[src/rtl/aes_word_sequencer_if.sv]
// Bundle between the AES word sequencer and its neighbours: key-word writes, the 32-bit input
// and output word streams, the core-side control/data, and a debug view of the sequencer state.
//
// Handshake semantics: a word moves on a rising clk edge where valid & ready are both high.
// The producer holds valid and data stable until that edge. ready may change freely when valid
// is low. key_wr has no hold requirement: a write on a cycle without key_ready is simply dropped.
interface aes_word_sequencer_if;
  logic         key_wr;
  logic [2:0]   key_idx;
  logic [31:0]  key_word;
  logic         key_ready;

  logic         in_valid;
  logic         in_ready;
  logic [31:0]  in_data;
  logic         in_enc_dec;
  logic [1:0]   in_mode;

  logic         out_valid;
  logic         out_ready;
  logic [31:0]  out_data;
  logic         err;

  logic         core_start;
  logic         core_enc_dec;
  logic [1:0]   core_mode;
  logic [255:0] core_key;
  logic [127:0] core_data_in;
  logic [127:0] core_data_out;
  logic         core_done;

  logic [1:0]   dbg_state;

  modport master (
    output key_wr, key_idx, key_word, in_valid, in_data, in_enc_dec, in_mode,
           out_ready, core_data_out, core_done,
    input  key_ready, in_ready, out_valid, out_data, err, core_start, core_enc_dec,
           core_mode, core_key, core_data_in, dbg_state
  );

  modport slave (
    input  key_wr, key_idx, key_word, in_valid, in_data, in_enc_dec, in_mode,
           out_ready, core_data_out, core_done,
    output key_ready, in_ready, out_valid, out_data, err, core_start, core_enc_dec,
           core_mode, core_key, core_data_in, dbg_state
  );
endinterface

[src/rtl/aes_word_sequencer.sv]
// Word-stream adapter for an AES core: packs four input words into a block, holds a 256-bit key,
// starts the core, waits for done (with timeout) and streams the result out MSW first.
module aes_word_sequencer #(
  parameter int TIMEOUT_CYC = 64
) (
  input  logic               clk,
  input  logic               reset,
  aes_word_sequencer_if.slave bus
);

  localparam int TW = $clog2(TIMEOUT_CYC);
  localparam logic [TW-1:0] TIMER_LAST = TW'(TIMEOUT_CYC - 1);

  typedef enum logic [1:0] {
    S_FILL  = 2'd0,
    S_START = 2'd1,
    S_WAIT  = 2'd2,
    S_DRAIN = 2'd3
  } state_t;

  state_t         state, state_nxt;
  logic [1:0]     wcnt;
  logic [1:0]     rcnt;
  logic [TW-1:0]  timer;
  logic [255:0]   key_q;
  logic [127:0]   blk_q;
  logic [127:0]   out_buf;
  logic           enc_dec_q;
  logic [1:0]     mode_q;
  logic           err_q;

  logic in_ready_c, out_valid_c, key_ready_c, start_c, timeout_c;
  logic in_fire, out_fire, key_fire;

  always_comb begin
    state_nxt   = state;
    in_ready_c  = 1'b0;
    out_valid_c = 1'b0;
    key_ready_c = 1'b0;
    start_c     = 1'b0;
    timeout_c   = 1'b0;
    case (state)
      S_FILL: begin
        in_ready_c  = 1'b1;
        key_ready_c = (wcnt == 2'd0);
        if (bus.in_valid && wcnt == 2'd3) state_nxt = S_START;
      end
      S_START: begin
        start_c   = 1'b1;
        state_nxt = S_WAIT;
      end
      S_WAIT: begin
        // A done arriving on the last timer cycle still counts as success.
        if (bus.core_done) begin
          state_nxt = S_DRAIN;
        end else if (timer == TIMER_LAST) begin
          timeout_c = 1'b1;
          state_nxt = S_FILL;
        end
      end
      S_DRAIN: begin
        out_valid_c = 1'b1;
        if (bus.out_ready && rcnt == 2'd3) state_nxt = S_FILL;
      end
      default: state_nxt = S_FILL;
    endcase
  end

  assign in_fire  = in_ready_c & bus.in_valid;
  assign out_fire = out_valid_c & bus.out_ready;
  assign key_fire = key_ready_c & bus.key_wr;

  always_ff @(posedge clk) begin
    if (reset) begin
      state     <= S_FILL;
      wcnt      <= 2'd0;
      rcnt      <= 2'd0;
      timer     <= '0;
      key_q     <= '0;
      blk_q     <= '0;
      out_buf   <= '0;
      enc_dec_q <= 1'b0;
      mode_q    <= 2'b00;
      err_q     <= 1'b0;
    end else begin
      state <= state_nxt;
      // Slot n of the block sits at bits [127-32n -: 32]; ~n*32 gives its low bit.
      if (in_fire) begin
        blk_q[{~wcnt, 5'b0} +: 32] <= bus.in_data;
        wcnt <= wcnt + 2'd1;
        if (wcnt == 2'd0) begin
          enc_dec_q <= bus.in_enc_dec;
          mode_q    <= bus.in_mode;
        end
      end
      if (key_fire) key_q[{~bus.key_idx, 5'b0} +: 32] <= bus.key_word;
      if (state == S_START) timer <= '0;
      else if (state == S_WAIT) timer <= timer + TW'(1);
      if (state == S_WAIT && bus.core_done) out_buf <= bus.core_data_out;
      if (timeout_c) err_q <= 1'b1;
      if (out_fire) rcnt <= rcnt + 2'd1;
    end
  end

  assign bus.in_ready     = in_ready_c;
  assign bus.out_valid    = out_valid_c;
  assign bus.key_ready    = key_ready_c;
  assign bus.core_start   = start_c;
  assign bus.out_data     = out_buf[{~rcnt, 5'b0} +: 32];
  assign bus.err          = err_q;
  assign bus.core_key     = key_q;
  assign bus.core_data_in = blk_q;
  assign bus.core_mode    = mode_q;
  assign bus.core_enc_dec = enc_dec_q;
  assign bus.dbg_state    = state;

endmodule
[src/flat_wrapper.sv]
// flat-port wrapper written by rule: the top's interface ports become plain ports
module aes_word_sequencer_flat 
#(
  parameter int TIMEOUT_CYC = 64
)
  (clk, reset, bus_key_wr, bus_key_idx, bus_key_word, bus_in_valid, bus_in_data, bus_in_enc_dec, bus_in_mode, bus_out_ready, bus_core_data_out, bus_core_done, bus_key_ready, bus_in_ready, bus_out_valid, bus_out_data, bus_err, bus_core_start, bus_core_enc_dec, bus_core_mode, bus_core_key, bus_core_data_in, bus_dbg_state);
  aes_word_sequencer_if bus_i ();
  input  logic clk;
  input  logic reset;
  input wire logic [$bits(bus_i.key_wr)-1:0] bus_key_wr;
  input wire logic [$bits(bus_i.key_idx)-1:0] bus_key_idx;
  input wire logic [$bits(bus_i.key_word)-1:0] bus_key_word;
  input wire logic [$bits(bus_i.in_valid)-1:0] bus_in_valid;
  input wire logic [$bits(bus_i.in_data)-1:0] bus_in_data;
  input wire logic [$bits(bus_i.in_enc_dec)-1:0] bus_in_enc_dec;
  input wire logic [$bits(bus_i.in_mode)-1:0] bus_in_mode;
  input wire logic [$bits(bus_i.out_ready)-1:0] bus_out_ready;
  input wire logic [$bits(bus_i.core_data_out)-1:0] bus_core_data_out;
  input wire logic [$bits(bus_i.core_done)-1:0] bus_core_done;
  output wire logic [$bits(bus_i.key_ready)-1:0] bus_key_ready;
  output wire logic [$bits(bus_i.in_ready)-1:0] bus_in_ready;
  output wire logic [$bits(bus_i.out_valid)-1:0] bus_out_valid;
  output wire logic [$bits(bus_i.out_data)-1:0] bus_out_data;
  output wire logic [$bits(bus_i.err)-1:0] bus_err;
  output wire logic [$bits(bus_i.core_start)-1:0] bus_core_start;
  output wire logic [$bits(bus_i.core_enc_dec)-1:0] bus_core_enc_dec;
  output wire logic [$bits(bus_i.core_mode)-1:0] bus_core_mode;
  output wire logic [$bits(bus_i.core_key)-1:0] bus_core_key;
  output wire logic [$bits(bus_i.core_data_in)-1:0] bus_core_data_in;
  output wire logic [$bits(bus_i.dbg_state)-1:0] bus_dbg_state;
  assign bus_i.key_wr = bus_key_wr;
  assign bus_i.key_idx = bus_key_idx;
  assign bus_i.key_word = bus_key_word;
  assign bus_i.in_valid = bus_in_valid;
  assign bus_i.in_data = bus_in_data;
  assign bus_i.in_enc_dec = bus_in_enc_dec;
  assign bus_i.in_mode = bus_in_mode;
  assign bus_i.out_ready = bus_out_ready;
  assign bus_i.core_data_out = bus_core_data_out;
  assign bus_i.core_done = bus_core_done;
  assign bus_key_ready = bus_i.key_ready;
  assign bus_in_ready = bus_i.in_ready;
  assign bus_out_valid = bus_i.out_valid;
  assign bus_out_data = bus_i.out_data;
  assign bus_err = bus_i.err;
  assign bus_core_start = bus_i.core_start;
  assign bus_core_enc_dec = bus_i.core_enc_dec;
  assign bus_core_mode = bus_i.core_mode;
  assign bus_core_key = bus_i.core_key;
  assign bus_core_data_in = bus_i.core_data_in;
  assign bus_dbg_state = bus_i.dbg_state;
  aes_word_sequencer #(.TIMEOUT_CYC(TIMEOUT_CYC)) u_core (.clk(clk), .reset(reset), .bus(bus_i));
endmodule
[config.mk]
export PLATFORM = asap7
export DESIGN_NAME = aes_word_sequencer_flat
export DESIGN_NICKNAME = d
export VERILOG_FILES = /design/src/rtl/aes_word_sequencer_if.sv /design/src/rtl/aes_word_sequencer.sv /design/src/flat_wrapper.sv
export SDC_FILE = /design/constraint.sdc
export NUM_CORES = 1
export LEC_CHECK = 0
export ABC_AREA = 1
export BUFFER_PORTS_ARGS = -buffer_cell BUFx2_ASAP7_75t_R
export CORE_MARGIN = 0.5
export CORE_UTILIZATION = 60
export CORNER = TC
export DETAILED_ROUTE_END_ITERATION = 10
export PLACE_DENSITY_LB_ADDON = 0.1
export SYNTH_ARGS = -nofsm -noshare
export SYNTH_HDL_FRONTEND = slang
export SYNTH_SLANG_ARGS = --single-unit
[constraint.sdc]
# times in ps, capacitances in fF
create_clock -name clk -period 470 [get_ports clk]
set_input_delay 47 -clock clk [delete_from_list [all_inputs] [get_ports clk]]
set_output_delay 47 -clock clk [all_outputs]
set_load 5 [all_outputs]
==> impl_summary.txt <==
----------------------------------------------------
[Cells and area]
  Area delta synth->final ... 20.2%
  Share of layout cells above drive strength 1 ... 39.4%
  Storage element area ... roughly 150 um^2
  Number of non-filler instances in the completed layout ... 3838
  Number of fillers in the final layout ... 2932
  Multi-input gate area in the final layout ... 158 um^2
  Number of antenna diodes ... 0
  Number of nets in the layout ... 3843

[Pwr]
  Proportion of power drawn by flip-flops and latches ... 42.0%
  Clock power frac ... around 25%
  Cell-internal power ... 2.73 mW
  Cell leakage power ... 411 nW
  Total power divided by cell area ... around 10000 nW/um^2
  Switching Fraction ... 34.3%
  Peak VDD IR ... around 4500 uV
  Portion of total power attributed to combinational logic ... 33.6%
  Net switching power figure ... 1.43 mW

[Setup path]
  Arrival time of data at the critical path endpoint ... 380 ps
  Highest net fanout along the worst path ... 32
  Number of cells on the worst reg-to-reg path ... 6
  Startpoint-to-endpoint class of the critical path ... register to primary output
  Crit path launch type ... register
  Reg-to-reg setup timing slack ... ~46 ps
  Launching point of the worst reg2reg path ... u_core.bus.dbg_state[0]$_SDFFE_PP0P_
  CP Data Required Time ... 423 ps
  End of the worst register-to-register path ... u_core.out_buf[27]$_SDFFE_PP0P_
  Critical Path Sink Type ... primary output

[Timing]
  Final setup viols ... 0
  Total negative slack ... 0 ps
  Maximum clock frequency ... 2340 MHz
  Final worst-path setup slack ... 42.9 ps
  Hold_ws ... 3.45 ps
  Unrepaired setup endpoints after global routing ... false
  Clock period minus worst slack ... between 400 and 500 ps
  Final worst clock skew ... 10.5 ps
  Pin slew with the least headroom to its limit ... 368 ps
  Max-slew headroom at the worst pin ... -15.0%
  Final hold vios ... 0
  Final critical-path share of the clock period ... 90.9%
  Max Transition Viols Final ... 179

[CTS]
  Clock buffer depth ... 3
  Setup Buffers After CTS ... 0
  Clock tree from TritonCTS ... done
  Number of hold buffers added after CTS ... between 200 and 300
  Clock sink count ... 528
  Clock network latency to the later pin of the worst-skew pair ... 100 ps
  Clock input transition at the sequential cells of the worst setup and hold paths ... between 15 and 20 ps
  Number of cells upsized or downsized after cts ... 0
  Number of H-tree levels ... 1
  Clock Tree Root ... BUFx8_ASAP7_75t_R
  CTS Buf Count ... 28

[Logic synthesis]
  Area of the mapped netlist ... 355 um^2
  Main combinational cell family by area after synthesis ... compound AO/OA/AOI/OAI gates
  Largest area contributor in the netlist ... DFFHQNx1_ASAP7_75t_R
  Synth unique cells ... 29
  Number of flip-flops and latches in the synthesized netlist ... 528
  Yosys warning count ... 1
  Xor and xnor area share after synthesis ... 0%
  Number of standard cells after synthesis ... 2882
  Adder-Cell Fraction of Synth Area ... 0%
  Post-synthesis compound-gate area fraction ... 27.6%
  Net Count, Synth ... around 3100
  Syn avg cell area ... between 0.1 and 0.15 um^2
  Sequential cell area fraction in the yosys report ... a little over two fifths
  Fraction of post-synthesis cell area in the top cell type by area ... between 40% and 50%
  Cells taking the most area after synthesis ... DFFHQNx1_ASAP7_75t_R, OA21x2_ASAP7_75t_R, AOI21x1_ASAP7_75t_R
  Basic-gate share of the synthesized area counting and, or, nand and nor cells ... 16.8%

[Hold path]
  Worst min path class ... input port to register
  Hold path start ... bus_core_data_out[30]
  End point of the most critical hold path ... u_core.out_buf[30]$_SDFFE_PP0P_
  Number of instances on the worst hold path ... 4

[Drt]
  Wirelength per Cell ... 2.40 um
  Drt pass-1 iters ... 4
  Detailed-route via count ... approximately 28000
  DRC violation count after routing ... 0
  Total detailed-routing wirelength ... 9.20 mm
  DRT antenna net count ... 0
  Average via count per standard cell ... between 7 and 8
  Number of DRC violations after detailed-routing iteration 0 ... 743

[Placement]
  Post-Place Cells ... 3473
  Final estimated routing congestion in global placement ... 0.603
  Number of buffer cells added on primary ports ... approximately 630
  Setup WS pre-CTS ... 91.2 ps
  Half-perimeter wire length after placement ... 6.24 mm

[Run]
  Maxcap violations ... 0

[Outcome]
  Violated checks ... max-slew violations
  Outcome ... finished with violations

[Floorplan]
  Core area ... around 580 um^2
  Horizontal die dimension ... 25.3 um
  Initial standard-cell utilization of the core ... between 60% and 70%
  Die Y ... around 25 um
  Die Footprint ... 642 um^2
  Number of top-level pins ... 630
  Row count ... between 80 and 90

[GRT]
  Grt ovf ... 0
  Vias in the first global route ... roughly 26000
  First-pass GRT wire length ... 13.8 mm
  Largest net degree at the start of global routing ... between 150 and 200
  GRT Resource Usage Total ... between 15 and 20%

----------------------------------------------------
-- cell type report --
type | instances | share of cell area (%)
Multi-Input combinational cell | 1561 | 37.0
Sequential cell | 528 | 36.1
Timing Repair Buffer | 982 | 17.2
Inverter | 538 | 5.54
Clock buffer | 41 | 2.75
Tap cell | 178 | 1.22
Clock inverter | 10 | 0.191
-- worst max-delay path, cell delays in order (launching register included) --
cell                  delay, ps
DFFHQNx1_ASAP7_75t_R        103
NOR2x1_ASAP7_75t_R           29
BUFx3_ASAP7_75t_R            45
AO22x1_ASAP7_75t_R           43
AO21x1_ASAP7_75t_R           24
BUFx2_ASAP7_75t_R            28
-- layer usage --
| metal | track usage, % | routed length (um) | share of wire [%] | vias to the layer above |
|---|---|---|---|---|
| M3 | 35.6 | 4660 | 51 | 2088 |
| M5 | 3.34 | 335 | 3.6 | 8 |
| M4 | 4.94 | 1230 | 13 | 444 |
| M6 | 0 | 2 | 0.022 | 0 |
| M7 | 0 | 0 | 0 | - |
| M2 | 37.0 | 2970 | 32 | 14700 |
| M1 | - | - | - | 10700 |
-- through the flow --
stage               total power, mW  util [%]  instance area [um^2]
finish                         4.15      73.3                   427
CTS                            4.13      73.0                   425
global placement               3.10      67.1                   391
global route                   4.24      73.3                   427
detailed placement             3.12      67.1                   391
floorplan                      2.89         -                   355
-- state kept, by name, summed over array words and instances, names as in the netlist --
signal / cells
u_core.bus.core_key: 256
u_core.bus.core_data_in: 128
u_core.rcnt: 2
u_core.timer: 6
u_core.bus.core_enc_dec: 1
u_core.bus.dbg_state: 2
u_core.bus.core_mode: 2
u_core.out_buf: 128
u_core.wcnt: 2
u_core.bus.err: 1
-- power groups by stage --
stage | clock network, mW | registers (mW) | logic, mW
after floorplan | 0 | 1.78 | 1.10
after global placement | 0 | 1.79 | 1.31
after detailed placement | 0 | 1.80 | 1.32
after CTS | 1.02 | 1.75 | 1.37
after global routing | 1.05 | 1.75 | 1.44
final | 1.02 | 1.74 | 1.39
-- synth_stat cells (all sizes together) --
| cell | number |
|---|---|
| OA21 | 264 |
| NOR3 | 1 |
| OA211 | 32 |
| NOR2 | 186 |
| AO22 | 32 |
| NAND3 | 50 |
| OR2 | 2 |
| AOI21 | 211 |
| OAI21 | 141 |
| DFFHQN | 528 |
| AND2 | 100 |
| OR3 | 66 |
| AOI221 | 1 |
| AO21 | 249 |
| BUF | 255 |
| INV | 538 |
| AND4 | 30 |
| AND3 | 97 |
| OR4 | 1 |
| AOI211 | 1 |
| NAND2 | 97 |
-- layout by cell type, fill, tap and decap left out, types with 66 or more instances in the layout --
cell,instances
INVx1_ASAP7_75t_R,534
OA21x2_ASAP7_75t_R,264
NOR2x1_ASAP7_75t_R,186
NAND2x1_ASAP7_75t_R,94
AO21x1_ASAP7_75t_R,249
DFFHQNx1_ASAP7_75t_R,527
OR3x1_ASAP7_75t_R,66
AND3x1_ASAP7_75t_R,97
BUFx2_ASAP7_75t_R,943
AND2x2_ASAP7_75t_R,100
OAI21x1_ASAP7_75t_R,141
AOI21x1_ASAP7_75t_R,211
-- cells by family (layout without fill, tap and decap cells) --
kind of cell | Yosys count | count (layout)
AOI/OAI and AO/OA | 931 | 931
buffers and inverters | 793 | 1571
DFF | 528 | 528
and+or+nand+nor | 630 | 630
-- how the worst max path moves through the flow --
stage	start	end	slack, ps	cells after the start
2_1_floorplan	u_core.bus.dbg_state[0]$_SDFFE_PP0P_	u_core.out_buf[59]$_SDFFE_PP0P_	180	7
3_3_place_gp	u_core.bus.dbg_state[0]$_SDFFE_PP0P_	u_core.bus.core_key[111]$_SDFFE_PP0P_	100	6
3_5_place_dp	u_core.bus.dbg_state[0]$_SDFFE_PP0P_	u_core.bus.core_key[96]$_SDFFE_PP0P_	91	6
4_1_cts	u_core.rcnt[0]$_SDFFE_PP0P_	bus_out_data[20]	45	6
5_1_grt	u_core.rcnt[0]$_SDFFE_PP0P_	bus_out_data[2]	29	6
6_report	u_core.rcnt[1]$_SDFFE_PP0P_	bus_out_data[1]	43	5
No activity file was read; power rests on OpenSTA's default activity.
